==> src/rtl/snoopy_key_lock_ctrl_if.sv <==
// Requester-side lock handshake bundle for snoopy_key_lock_ctrl.
// Latency: none (wires only).
// Backpressure: a requester holds lock_req, lock_op and lock_key until it sees its ack or nack pulse.
//
// Signals:
//   lock_req   per-requester request
//   lock_op    per-requester op (0 = lock, 1 = unlock)
//   lock_key   requester i key at [i*KEY_W +: KEY_W]
//   lock_ack   one-cycle pulse, op completed
//   lock_nack  one-cycle pulse, op refused
// Modports: master = requester side, slave = lock controller side.
interface snoopy_key_lock_ctrl_if #(
  parameter int NUM_REQ = 4,
  parameter int KEY_W   = 32
);
  logic [NUM_REQ-1:0]       lock_req;
  logic [NUM_REQ-1:0]       lock_op;
  logic [NUM_REQ*KEY_W-1:0] lock_key;
  logic [NUM_REQ-1:0]       lock_ack;
  logic [NUM_REQ-1:0]       lock_nack;

  modport master (
    output lock_req,
    output lock_op,
    output lock_key,
    input  lock_ack,
    input  lock_nack
  );

  modport slave (
    input  lock_req,
    input  lock_op,
    input  lock_key,
    output lock_ack,
    output lock_nack
  );
endinterface

==> src/rtl/snoopy_key_lock_ctrl.sv <==
// Central key-lock manager: round-robin picks one lock/unlock request and checks it against a small CAM lock table.
// Latency: request sampled in IDLE at cycle T -> ack/nack pulse in T+2; locked_count/table_full/stats update in T+3; 1 op per 4 cycles.
// Backpressure: unserved requesters simply keep lock_req high and wait; nothing is dropped while the request is held.
//
// Ports:
//   clk, reset      clock; synchronous active-high reset (aborts any op, clears the table)
//   bus (slave)     lock_req/lock_op/lock_key in, lock_ack/lock_nack out (see snoopy_key_lock_ctrl_if)
//   locked_count    number of valid table entries
//   table_full      locked_count == NUM_ENTRIES
//   stat_grants     saturating count of lock acks
//   stat_conflicts  saturating count of lock nacks
// Optional feature macro: SNOOPY_LOCK_STATS_EN builds the statistics counters;
// without it stat_grants and stat_conflicts are tied to zero.
module snoopy_key_lock_ctrl #(
  parameter int NUM_REQ     = 4,
  parameter int KEY_W       = 32,
  parameter int NUM_ENTRIES = 8,
  localparam int IW = $clog2(NUM_REQ),
  localparam int EW = $clog2(NUM_ENTRIES)
) (
  input  logic                   clk,
  input  logic                   reset,
  snoopy_key_lock_ctrl_if.slave  bus,
  output logic [EW:0]            locked_count,
  output logic                   table_full,
  output logic [31:0]            stat_grants,
  output logic [31:0]            stat_conflicts
);

  typedef enum logic [1:0] {
    IDLE     = 2'd0,
    LOOKUP   = 2'd1,
    RESPOND  = 2'd2,
    COOLDOWN = 2'd3
  } state_t;

  state_t state, state_nxt;

  // Latched request
  logic [IW-1:0]    rr_ptr;
  logic [IW-1:0]    cur;
  logic             cur_op;
  logic [KEY_W-1:0] cur_key;

  // Lock table
  logic                ent_vld   [NUM_ENTRIES];
  logic [KEY_W-1:0]    ent_key   [NUM_ENTRIES];
  logic [IW-1:0]       ent_owner [NUM_ENTRIES];

  // Registered lookup results (valid during RESPOND)
  logic                hit;
  logic [EW-1:0]       hit_idx;
  logic [IW-1:0]       hit_owner;
  logic                free_vld;
  logic [EW-1:0]       free_idx;

  // Response pulses
  logic [NUM_REQ-1:0]  ack_q;
  logic [NUM_REQ-1:0]  nack_q;

  // Combinational arbiter
  logic                arb_vld;
  logic [IW-1:0]       arb_idx;

  // Combinational lookup
  logic                lk_hit;
  logic [EW-1:0]       lk_hit_idx;
  logic [IW-1:0]       lk_hit_owner;
  logic                lk_free_vld;
  logic [EW-1:0]       lk_free_idx;
  logic                lk_ok;
  logic                resp_ok;

  // First requester at or after rr_ptr, wrapping modulo NUM_REQ.
  always_comb begin
    int j;
    j       = 0;
    arb_vld = 1'b0;
    arb_idx = '0;
    for (int k = 0; k < NUM_REQ; k++) begin
      j = int'(rr_ptr) + k;
      if (j >= NUM_REQ) j = j - NUM_REQ;
      if (!arb_vld && bus.lock_req[j]) begin
        arb_vld = 1'b1;
        arb_idx = IW'(j);
      end
    end
  end

  // CAM compare against the latched key. At most one entry can match,
  // since a lock is only installed after a miss. The free search runs
  // downward so the lowest invalid index wins.
  always_comb begin
    lk_hit       = 1'b0;
    lk_hit_idx   = '0;
    lk_hit_owner = '0;
    lk_free_vld  = 1'b0;
    lk_free_idx  = '0;
    for (int e = NUM_ENTRIES - 1; e >= 0; e--) begin
      if (!ent_vld[e]) begin
        lk_free_vld = 1'b1;
        lk_free_idx = EW'(e);
      end
    end
    for (int e = 0; e < NUM_ENTRIES; e++) begin
      if (ent_vld[e] && (ent_key[e] == cur_key)) begin
        lk_hit       = 1'b1;
        lk_hit_idx   = EW'(e);
        lk_hit_owner = ent_owner[e];
      end
    end
  end

  // Decision from live lookup feeds the response flops; the same decision
  // is rebuilt from the registered lookup to drive the table update.
  // Locks are not reentrant: any hit refuses a lock, even by the owner.
  assign lk_ok   = cur_op ? (lk_hit && (lk_hit_owner == cur)) : (!lk_hit && lk_free_vld);
  assign resp_ok = cur_op ? (hit && (hit_owner == cur))       : (!hit && free_vld);

  // Next-state logic
  always_comb begin
    state_nxt = state;
    case (state)
      IDLE:     if (arb_vld) state_nxt = LOOKUP;
      LOOKUP:   state_nxt = RESPOND;
      RESPOND:  state_nxt = COOLDOWN;
      COOLDOWN: state_nxt = IDLE;
      default:  state_nxt = IDLE;
    endcase
  end

  always_ff @(posedge clk) begin
    if (reset) state <= IDLE;
    else       state <= state_nxt;
  end

  // Request latch, lookup registers, response pulses and round-robin pointer
  always_ff @(posedge clk) begin
    if (reset) begin
      rr_ptr    <= '0;
      cur       <= '0;
      cur_op    <= 1'b0;
      cur_key   <= '0;
      hit       <= 1'b0;
      hit_idx   <= '0;
      hit_owner <= '0;
      free_vld  <= 1'b0;
      free_idx  <= '0;
      ack_q     <= '0;
      nack_q    <= '0;
    end else begin
      ack_q  <= '0;
      nack_q <= '0;
      case (state)
        IDLE: begin
          if (arb_vld) begin
            cur     <= arb_idx;
            cur_op  <= bus.lock_op[arb_idx];
            cur_key <= bus.lock_key[int'(arb_idx)*KEY_W +: KEY_W];
          end
        end
        LOOKUP: begin
          hit         <= lk_hit;
          hit_idx     <= lk_hit_idx;
          hit_owner   <= lk_hit_owner;
          free_vld    <= lk_free_vld;
          free_idx    <= lk_free_idx;
          ack_q[cur]  <= lk_ok;
          nack_q[cur] <= !lk_ok;
        end
        RESPOND: begin
          rr_ptr <= (cur == IW'(NUM_REQ - 1)) ? '0 : cur + 1'b1;
        end
        default: ;
      endcase
    end
  end

  // Table and occupancy count; both change at the end of RESPOND.
  always_ff @(posedge clk) begin
    if (reset) begin
      for (int e = 0; e < NUM_ENTRIES; e++) begin
        ent_vld[e]   <= 1'b0;
        ent_key[e]   <= '0;
        ent_owner[e] <= '0;
      end
      locked_count <= '0;
    end else if ((state == RESPOND) && resp_ok) begin
      if (!cur_op) begin
        ent_vld[free_idx]   <= 1'b1;
        ent_key[free_idx]   <= cur_key;
        ent_owner[free_idx] <= cur;
        locked_count        <= locked_count + 1'b1;
      end else begin
        ent_vld[hit_idx]    <= 1'b0;
        locked_count        <= locked_count - 1'b1;
      end
    end
  end

  assign table_full    = (locked_count == (EW+1)'(NUM_ENTRIES));
  assign bus.lock_ack  = ack_q;
  assign bus.lock_nack = nack_q;

`ifdef SNOOPY_LOCK_STATS_EN
  // Only lock results are counted; unlock outcomes are ignored.
  always_ff @(posedge clk) begin
    if (reset) begin
      stat_grants    <= '0;
      stat_conflicts <= '0;
    end else if ((state == RESPOND) && !cur_op) begin
      if (resp_ok) begin
        if (stat_grants != 32'hFFFF_FFFF) stat_grants <= stat_grants + 32'd1;
      end else begin
        if (stat_conflicts != 32'hFFFF_FFFF) stat_conflicts <= stat_conflicts + 32'd1;
      end
    end
  end
`else
  assign stat_grants    = 32'd0;
  assign stat_conflicts = 32'd0;
`endif

endmodule

==> src/flat_wrapper.sv <==
// flat-port wrapper written by rule: the top's interface ports become plain ports
module snoopy_key_lock_ctrl_flat 
#(
  parameter int NUM_REQ     = 4,
  parameter int KEY_W       = 32,
  parameter int NUM_ENTRIES = 8,
  localparam int IW = $clog2(NUM_REQ),
  localparam int EW = $clog2(NUM_ENTRIES)
)
  (clk, reset, locked_count, table_full, stat_grants, stat_conflicts, bus_lock_req, bus_lock_op, bus_lock_key, bus_lock_ack, bus_lock_nack);
  snoopy_key_lock_ctrl_if #(.NUM_REQ(NUM_REQ), .KEY_W(KEY_W)) bus_i ();
  input  logic clk;
  input  logic reset;
  output logic [EW:0] locked_count;
  output logic table_full;
  output logic [31:0] stat_grants;
  output logic [31:0] stat_conflicts;
  input wire logic [$bits(bus_i.lock_req)-1:0] bus_lock_req;
  input wire logic [$bits(bus_i.lock_op)-1:0] bus_lock_op;
  input wire logic [$bits(bus_i.lock_key)-1:0] bus_lock_key;
  output wire logic [$bits(bus_i.lock_ack)-1:0] bus_lock_ack;
  output wire logic [$bits(bus_i.lock_nack)-1:0] bus_lock_nack;
  assign bus_i.lock_req = bus_lock_req;
  assign bus_i.lock_op = bus_lock_op;
  assign bus_i.lock_key = bus_lock_key;
  assign bus_lock_ack = bus_i.lock_ack;
  assign bus_lock_nack = bus_i.lock_nack;
  snoopy_key_lock_ctrl #(.NUM_REQ(NUM_REQ), .KEY_W(KEY_W), .NUM_ENTRIES(NUM_ENTRIES)) u_core (.clk(clk), .reset(reset), .bus(bus_i), .locked_count(locked_count), .table_full(table_full), .stat_grants(stat_grants), .stat_conflicts(stat_conflicts));
endmodule
==> config.mk <==
export PLATFORM = asap7
export DESIGN_NAME = snoopy_key_lock_ctrl_flat
export DESIGN_NICKNAME = d
export VERILOG_FILES = /design/src/rtl/snoopy_key_lock_ctrl_if.sv /design/src/rtl/snoopy_key_lock_ctrl.sv /design/src/flat_wrapper.sv
export SDC_FILE = /design/constraint.sdc
export NUM_CORES = 1
export LEC_CHECK = 0
export ABC_AREA = 1
export CORE_UTILIZATION = 61
export CORNER = BC
export DETAILED_ROUTE_END_ITERATION = 10
export DONT_BUFFER_PORTS = 1
export PLACE_DENSITY = 0.77
export SLEW_MARGIN = 10
export SYNTH_ARGS = -nofsm -noshare
export SYNTH_HDL_FRONTEND = slang
export SYNTH_SLANG_ARGS = --single-unit
==> constraint.sdc <==
# times in ps, capacitances in fF
create_clock -name clk -period 510 [get_ports clk]
set_input_delay 25.5 -clock clk [delete_from_list [all_inputs] [get_ports clk]]
set_output_delay 25.5 -clock clk [all_outputs]
set_load 2 [all_outputs]
==> flow_summary.yaml, run 1 <==
timing:
  slew_headroom_pct: 35.1
  timing.final.ws_setup_ps: 95.9
  post-route-period-util_pct: 81.2
  setup_viol_count_final: 0
  setup_tns_ps: 0
  grt_setup_unrepaired: "false"
  max_freq_ghz: 2.42
  skew_ps: 9.01
  hold_viol: 0
  drv_slew: 0
  period_needed_ps: 414
  worst_pin_slew_ps: 208
layout:
  diodes: 0
  layout.filler_cells: 2362
  seqCellArea_um2: 99.4
  final_nets: 2530
  multi_input_area_um2: 157
  design_area_um2: 305
  finalNonFillerCells: 2566
  drive_gt1_share_pct: 21.3
  area_delta_synth_final_pct: 3.06
synth:
  yosys-top-cells-area: "DFFHQNx1, AO32x1, NAND2x1, NOR2x1, INVx1"
  synth_area_leader_cell: "DFFHQNx1"
  synth_top_cells_by_count: "INVx1, DFFHQNx1, AO32x1"
  synth_top_area_share_pct: 33.6
  yosysSeqAreaShare_pct: 33.6
  netlist_instances: 2378
  ys_async_sr_fraction_pct: 0
  synth_seq_cells: 341
  avgSynthCellArea_um2: 0.124
  synth_area_um2: 296
  yosys_warnings: 1
  yosysMostFrequentCell: "INVx1"
  synth_top_flop_cell: "DFFHQNx1"
  ys_types: 45
routing:
  ant_nets: 0
  drt-vias-per-instance: 8.73
  drt_pass1_iterations: 6
  wirelength_mm: 7.84
  avgRoutedWirePerCell_um: 3.06
  drc_errors: 0
  dr_wl_m4_mm: 1.35
  drtIter0Drc: 703
  vias: 22400
  routed-wl-m3_mm: 3.81
  wl_m2_mm: 2.40
clock_tree:
  cts_buffers: 19
  htreeDepth: 1
  clock-root-buffer: "BUFx8"
  clockBufferDepth: 3
  cts_tree: "done"
  postCtsSetupBuffers: 0
  clk_latency_ps: 72
  holdBufCountCts: 154
  cts_resized: 0
  clock-sinks: 341
  clk_pin_slew_ps: 17
pwr:
  p_seq_share_pct: 36.4
  p_leak_uw: 0.189
  p_sw_uw: 1110
  cellInternalPower_uw: 1990
  vdd_ir_drop_max_mv: 5.10
  p_clk_share_pct: 26.9
  pwr-share-comb_pct: 36.8
  swShare_pct: 35.8
  power_density_nw_per_um2: 10200
placement:
  portBuffers: 0
  post-place-ws_ps: 118
  dpl_cell_area_um2: 284
  placed_cells: 2374
  dp.final_hpwl_mm: 5.01
  gp_congestion: 0.624
worst_setup_path:
  reg2reg_slack_ps: 96
  r2r-start: "u_core.rr_ptr[0]"
  arrival_ps: 474
  cp_slowest_cell: "DFFHQNx1"
  worstPathMaxFanout: 66
  required_ps: 570
  critical_path.top_delay_family: "buffers and inverters"
  end_kind: "flop"
  crit_buf_inv: 5
  critPathKind: "flop to flop"
  r2r_end: "u_core.cur_key[28]"
  critical_path_depth: 15
  setup.worst_path.start_class: "flop"
  rr_worst_depth: 15
  slowest_delay_ps: 59
  worstPathCellList: "INVx3 -> NOR2x1 -> AO21x1 -> AND2x2 -> AND3x1 -> NOR2x1 -> OAI21x1 -> NAND2x2 -> BUFx3 -> OA21x2 -> BUFx2 -> NOR2x1 -> BUFx2 -> AOI21x1 -> BUFx2"
min_path:
  hold_start: "reset"
  min_to: "u_core.ent_key[7][31]"
  min_path_cells: 3
  hp-class: "input port to flop"
floorplan:
  core.rowCount: 81
  initial_core_util_pct: 61.5
  ios: 215
  core_um2: 481
  die_x_um: 24.0
  die_h_um: 24.0
  dieArea_um2: 577
global_routing:
  grt_use_total_pct: 15.7
  grt.overflow.total: 0
  grt_max_degree: 71
  grt_pass1_vias: 19800
  grt_pass1_wl_mm: 11.3
status:
  status: "complete, no violations"
flow_run:
  cap_violations: 0
==> worst max-delay path by stage <==
stage	end	slack [ps]	startpoint
after floorplan	u_core.bus.lock_ack[0]	239	u_core.cur_key[26]
after global placement	u_core.bus.lock_nack[2]	120	u_core.cur_key[3]
after detailed placement	u_core.bus.lock_nack[3]	118	u_core.cur_key[3]
after CTS	u_core.cur_key[28]	107	u_core.rr_ptr[0]
after global routing	u_core.cur_key[28]	84	u_core.rr_ptr[0]
final	u_core.cur_key[28]	96	u_core.rr_ptr[0]
==> power by group through the flow <==
stage | sequential (µW) | clock (µW) | combinational (µW)
2_1_floorplan | 1110 | 0 | 986
3_3_place_gp | 1160 | 0 | 1010
3_5_place_dp | 1160 | 0 | 1010
4_1_cts | 1130 | 823 | 1120
5_1_grt | 1130 | 851 | 1170
6_report | 1130 | 832 | 1140
==> state kept, by name, summed over array words and instances (netlist names) <==
name / count
u_core.bus.lock_nack: 4
u_core.hit_owner: 2
u_core.free_idx: 3
u_core.hit_idx: 3
u_core.cur_op: 1
u_core.state: 2
u_core.free_vld: 1
u_core.rr_ptr: 2
u_core.hit: 1
u_core.ent_key: 256
u_core.ent_owner: 16
u_core.locked_count: 4
u_core.cur_key: 32
u_core.cur: 2
u_core.ent_vld: 8
u_core.bus.lock_ack: 4
==> layout make-up <==
cell class                      count  area share, %
Sequential cell                   341           32.6
Clock buffer                       31           2.66
Timing Repair Buffer              188           4.76
Clock inverter                      3          0.206
Inverter                          381           5.80
Tap cell                          162           1.55
Multi-Input combinational cell   1396           51.5
Tie cell                           64          0.918
==> layer usage <==
layer / part of all wire [%] / track usage [%]
M7: 0 / 0
M6: 0.026 / 0
M5: 3.5 / 3.64
M4: 17 / 6.15
M3: 49 / 32.4
M2: 31 / 34.4
==> stage by stage <==
step / hold WS (ps) / util (%) / power, µW
2_1_floorplan: 33.4 / - / 2090
3_3_place_gp: 30.6 / 59.1 / 2170
3_5_place_dp: 31.0 / 59.1 / 2170
4_1_cts: 1.64 / 63.3 / 3060
5_1_grt: -0.0227 / 63.4 / 3150
6_report: 0.188 / 63.4 / 3100
==> worst register-to-register path, stage delays in order, from the launching register on <==
cell	delay, ps
DFFHQNx1	59
INVx3	20
NOR2x1	10
AO21x1	20
AND2x2	20
AND3x1	16
NOR2x1	11
OAI21x1	54
NAND2x2	33
BUFx3	54
OA21x2	49
BUFx2	14
NOR2x1	6
BUFx2	14
AOI21x1	8
BUFx2	17
==> layout by cell type (no fill, tap or decap), types with 4 or more instances in the layout <==
cell / n
AO32x1: 274
NAND3x1: 41
XOR2x2: 35
TIELOx1: 64
BUFx4f: 5
OAI22x1: 54
AND2x2: 20
OA21x2: 138
AO21x1: 73
BUFx3: 30
NOR2x1: 189
OA211x2: 4
AOI22x1: 72
AO22x1: 37
INVx1: 346
BUFx16f: 16
NOR2x2: 6
AND4x1: 5
XNOR2x1: 5
OAI21x1: 29
NAND2x2: 7
AOI211x1: 5
XNOR2x2: 37
NAND2x1: 227
AOI21x1: 49
NOR3x1: 19
DFFHQNx1: 341
INVx3: 8
BUFx2: 157
AND3x1: 35
BUFx12: 4
INVx2: 19
OR4x1: 14
==> kinds of logic after synthesis <==
logic type | Yosys count | share of synthesized area [%]
fa+ha+maj | 1 | 0.0690
buf+inv | 640 | 13.3
compound gates | 739 | 29.4
simple gates | 576 | 19.2
flops | 341 | 33.6
other cells | 1 | 0.0148
xor+xnor | 80 | 4.38
Power figures use the tool's default switching activity.
==> inputs of run 2 (changes only) <==
Clock period 510 ps to 430 ps, I/O delays scaled along.
==> run 2 against run 1 <==
Against the previous run: via count up 1.3%; the flow now finishes with violations (negative hold slack); cell area up 0.24%; sequential cell count stayed put; final cell count grew 0.47%; largest cell class unchanged; critical path type unchanged; die area is the same; sequential share of layout area down 0.079 points; power grew 18%; clock power up 16%; wire length grew 1.2%; combinational power grew 19%; register-to-register slack got worse by 62 ps; global-route usage grew 0.12 points.
==> flow_summary.yaml, run 2 (synthesis results as in run 1) <==
routing:
  drtIter0Drc: 699
  vias: 22700
  ant_nets: 0
  avgRoutedWirePerCell_um: 3.08
  drc_errors: 0
  drt_pass1_iterations: 5
  wirelength_mm: 7.94
  drt-vias-per-instance: 8.80
timing:
  skew_ps: 9.57
  slew_headroom_pct: 42.4
  grt_setup_unrepaired: "false"
  post-route-period-util_pct: 92.1
  hold_viol: 2
  setup_viol_count_final: 0
  worst_pin_slew_ps: 184
  period_needed_ps: 396
  max_freq_ghz: 2.53
  hold_slack_ps: -0.649
  setup_tns_ps: 0
  drv_slew: 0
floorplan:
  initial_core_util_pct: 61.5
  die_h_um: 24.0
  dieArea_um2: 577
  die_x_um: 24.0
  ios: 215
  core.rowCount: 81
  core_um2: 481
layout:
  final_core_util_pct: 63.6
  layout_commonest_cell: "INVx1"
  final_cell_mix: "INVx1, DFFHQNx1, AO32x1"
  top_regs: "u_core.ent_key: 256 flops, u_core.cur_key: 32 flops, u_core.ent_owner: 16 flops"
  diodes: 0
  layout.filler_cells: 2383
  final_nets: 2542
  drive_gt1_share_pct: 21.7
  seqCellArea_um2: 99.4
  area_delta_synth_final_pct: 3.31
  largest_reg_flops: 256
  multi_input_area_um2: 157
  regMostFlops: "u_core.ent_key"
  design_area_um2: 306
worst_setup_path:
  reg2reg_slack_ps: 34
  worstPathMaxFanout: 35
  critPathKind: "flop to flop"
  setup.worst_path.start_class: "flop"
  slowest_delay_ps: 59
  arrival_ps: 461
  crit_path_frequent_cell: "BUFx2"
  worstPathCellList: "INVx3 -> NOR2x1 -> AO21x1 -> AND2x2 -> INVx1 -> NAND2x1 -> OR3x1 -> AO21x1 -> NAND3x2 -> INVx2 -> OA21x2 -> OA21x2 -> BUFx2 -> NOR2x1 -> BUFx2 -> AOI21x1 -> BUFx2"
  required_ps: 495
  end_kind: "flop"
  cp_slowest_cell: "DFFHQNx1"
status:
  violations: "negative hold slack"
  status: "finished, violations left"
clock_tree:
  clk_latency_ps: 72
  clock-root-buffer: "BUFx8"
  clockBufferDepth: 3
  cts_resized: 0
  clock-sinks: 341
  clk_pin_slew_ps: 15
  postCtsSetupBuffers: 0
  htreeDepth: 1
  cts_tree: "done"
  cts_buffers: 19
  holdBufCountCts: 155
global_routing:
  grt.overflow.total: 0
  grt_pass1_vias: 19800
  grt_max_degree: 81
  grt_use_total_pct: 15.8
  grt_pass1_wl_mm: 11.5
placement:
  dp.final_hpwl_mm: 5.23
  dpl_cell_area_um2: 285
  gp_congestion: 0.654
  portBuffers: 0
pwr:
  power_density_nw_per_um2: 11900
  vdd_ir_drop_max_mv: 7.78
  p_leak_uw: 0.190
min_path:
  hp-class: "input port to flop"
flow_run:
  cap_violations: 0
-- run 2: final timing paths --
path / start / to / depth (start not counted)
worst max register to register: u_core.rr_ptr[0] / u_core.cur_key[18] / 17
worst min-delay path: reset / u_core.hit_owner[0] / 3
worst max-delay path: u_core.rr_ptr[0] / u_core.cur_key[18] / 17
worst min register to register: u_core.ent_vld[0] / u_core.ent_vld[0] / 1
-- run 2: report_power, final --
group          switching (µW)  leakage [µW]  internal, µW
clock                     450       0.00803           511
sequential               81.5        0.0561          1250
combinational             784         0.126           578
total                    1320         0.190          2330
-- run 2: layout make-up --
| cell class | instances | area share, % |
|---|---|---|
| multi-input combinational | 1396 | 51.4 |
| sequential | 341 | 32.5 |
| inverter | 381 | 5.78 |
| timing repair buffer | 200 | 5.11 |
| clock buffer | 29 | 2.51 |
| tap | 162 | 1.55 |
| tie | 64 | 0.916 |
| clock inverter | 5 | 0.234 |
-- run 2: through the flow --
step                      total power (µW)  std cells  setup WS, ps
after floorplan                       2480       2441           159
after global placement                2570       2383          71.3
after detailed placement              2580       2384          76.6
after CTS                             3610       2573          38.4
after global routing                  3710       2578          16.0
final                                 3650       2578          34.1
-- run 2: critical path: cells and delay by family, from the launching register on --
| kind | cells | cell delay [ps] |
|---|---|---|
| DFF | 1 | 59 |
| AOI/OAI and AO/OA | 5 | 89 |
| and+or+nand+nor | 6 | 106 |
| buffers and inverters | 6 | 123 |
-- run 2: metal layers --
metal | vias up | wire length (µm) | global-route usage, % | part of all wire (%)
M7 | - | 0 | 0 | 0
M6 | 0 | 3 | 0 | 0.038
M5 | 2 | 304 | 3.76 | 3.8
M4 | 289 | 1400 | 5.07 | 18
M3 | 2212 | 3880 | 33.0 | 49
M2 | 12100 | 2350 | 35.3 | 30
M1 | 8087 | - | - | -
==> inputs of run 3 (changes only) <==
Settings changed: ABC_AREA 1 to 0, CORE_MARGIN from default to 1.
==> run 3 against run 2 <==
Against the previous run: the run now ends clean; die area decreased by 8.0%; combinational power shrank 50%; non-clock buffer count increased by 39; global-route usage decreased by 0.44 points; largest cell class unchanged.
==> flow_summary.yaml, run 3 <==
timing:
  max_freq_ghz: 2.67
  worst_pin_slew_ps: 273
  hold_viol: 0
  skew_ps: 5.57
  grt_setup_unrepaired: "false"
  post-route-period-util_pct: 87.0
  period_needed_ps: 374
  drv_slew: 0
  setup_tns_ps: 0
  hold_slack_ps: 4.51
  timing.final.ws_setup_ps: 56.0
  setup_viol_count_final: 0
  slew_headroom_pct: 14.6
clock_tree:
  cts_tree: "done"
  clk_pin_slew_ps: 12
  cts_buffers: 40
  clockBufferDepth: 3
  clock-root-buffer: "BUFx4"
  postCtsSetupBuffers: 0
  clock-sinks: 341
  clk_latency_ps: 76
  htreeDepth: 2
  holdBufCountCts: 159
synth:
  yosysMostFrequentCell: "DFFHQNx1"
  yosys-top-cells-area: "DFFHQNx1, OAI21x1, OR3x1, XOR2x2, BUFx2"
  yosys_warnings: 1
  synth_top_cells_by_count: "DFFHQNx1, OAI21x1, OR3x1"
  synth_seq_cells: 341
  avgSynthCellArea_um2: 0.133
  synth_top_area_share_pct: 36.8
  yosysSeqAreaShare_pct: 36.8
  synth_area_leader_cell: "DFFHQNx1"
  ys_async_sr_fraction_pct: 0
  synth_area_um2: 270
  ys_types: 45
  netlist_instances: 2028
  synth_top_flop_cell: "DFFHQNx1"
routing:
  drt_pass1_iterations: 4
  avgRoutedWirePerCell_um: 3.04
  routed-wl-m3_mm: 3.44
  wirelength_mm: 7.00
  drt-vias-per-instance: 8.78
  wl_m2_mm: 2.26
  dr_wl_m4_mm: 1.02
  drc_errors: 0
  ant_nets: 0
  vias: 20200
  drtIter0Drc: 639
layout:
  area_delta_synth_final_pct: 6.38
  final_cell_mix: "DFFHQNx1, OAI21x1, OR3x1"
  final_core_util_pct: 65.8
  multi_input_area_um2: 144
  largest_reg_flops: 256
  layout.filler_cells: 2061
  seqCellArea_um2: 99.4
  layout_commonest_cell: "DFFHQNx1"
  final_nets: 2261
  regMostFlops: "u_core.ent_key"
  drive_gt1_share_pct: 29.3
  diodes: 0
  top_regs: "u_core.ent_key: 256 flops, u_core.cur_key: 32 flops, u_core.ent_owner: 16 flops"
min_path:
  min_to: "u_core.ent_owner[6][1]"
  hp-class: "input port to flop"
  min_path_cells: 3
  hold_start: "reset"
worst_setup_path:
  rr_worst_depth: 10
  setup.worst_path.start_class: "flop"
  reg2reg_slack_ps: 56
  worstPathMaxFanout: 9
  r2r-start: "u_core.cur_key[8]"
  end_kind: "flop"
  r2r_end: "u_core.bus.lock_ack[1]"
  required_ps: 495
  arrival_ps: 439
  crit_path_start: "u_core.cur_key[8]"
  critPathKind: "flop to flop"
global_routing:
  grt_pass1_vias: 18100
  grt_pass1_wl_mm: 10.2
  grt_max_degree: 126
  grt.overflow.total: 0
  grt_use_total_pct: 15.4
status:
  status: "complete, no violations"
floorplan:
  die_h_um: 23.0
  core_um2: 437
  die_x_um: 23.0
  dieArea_um2: 531
  ios: 215
  core.rowCount: 77
  initial_core_util_pct: 61.8
flow_run:
  cap_violations: 0
pwr:
  p_leak_uw: 0.179
  power_density_nw_per_um2: 10200
  vdd_ir_drop_max_mv: 4.57
  total_power_uw: 2920
placement:
  portBuffers: 0
  post-place-ws_ps: 63.2
  dp.final_hpwl_mm: 4.83
  gp_congestion: 0.640
run 3: cell count changes in the layout (fill, tap and decap cells not counted), moves of 71 or more:
cell	change
OR3x1	+294
AO32x1	-272
OAI21x1	+269
INVx1	-192
NAND2x1	-181
NOR2x1	-180
OA21x2	-115
XOR2x2	+96
AOI22x1	-71
run 3: layout make-up:
| type | instances | area share (%) |
|---|---|---|
| tie | 64 | 0.975 |
| tap | 154 | 1.56 |
| sequential | 341 | 34.6 |
| clock inverter | 1 | 0.0355 |
| clock buffer | 67 | 3.25 |
| multi-input combinational | 1277 | 50.3 |
| inverter | 159 | 2.45 |
| timing repair buffer | 239 | 6.79 |
run 3: where the power goes:
group / switching, µW / total [µW] / internal [µW]
registers: 48.9 / 1280 / 1230
logic: 346 / 678 / 331
clock network: 436 / 960 / 524
total: 831 / 2920 / 2090
run 3: cells by family (layout without fill, tap and decap cells):
logic type | after synthesis | in the layout | synth area share (%)
compound gates | 597 | 597 | 26.6
simple gates | 537 | 537 | 18.4
buf+inv | 409 | 466 | 9.64
flops | 341 | 341 | 36.8
xor+xnor | 142 | 142 | 8.45
fa+ha+maj | 1 | 1 | 0.0756
other cells | 1 | 64 | 0.0162
run 3: stage by stage:
stage	instance area, µm²	std cells
2_1_floorplan	273	2091
3_3_place_gp	266	2072
3_5_place_dp	266	2072
4_1_cts	287	2299
5_1_grt	287	2302
6_report	287	2302
run 3: critical path, stage by stage, from the launching register on:
cell	delay (ps)
DFFHQNx1	66
INVx1	51
AO22x1	33
OR4x1	24
OR5x1	41
OR3x1	31
AND4x1	18
AND2x4	17
OR5x1	38
AOI22x1	18
OA21x2	20
run 3: how the worst max path moves through the flow:
stage                                         end  slack (ps)  cells past startpoint
after floorplan           u_core.bus.lock_nack[0]         114                     10
after global placement     u_core.bus.lock_ack[0]          68                     10
after detailed placement   u_core.bus.lock_ack[1]          63                     10
after CTS                  u_core.bus.lock_ack[1]          65                     10
after global routing       u_core.bus.lock_ack[1]          52                     10
final                      u_core.bus.lock_ack[1]          56                     10
run 3: metal layers:
metal / track usage (%) / up-vias / part of all wire, %
M2: 34.8 / 10900 / 32
M5: 4.16 / 6 / 4.0
M7: 0 / - / 0
M4: 4.59 / 321 / 15
M3: 31.5 / 1781 / 49
M6: 0 / 0 / 0.029
M1: - / 7196 / -
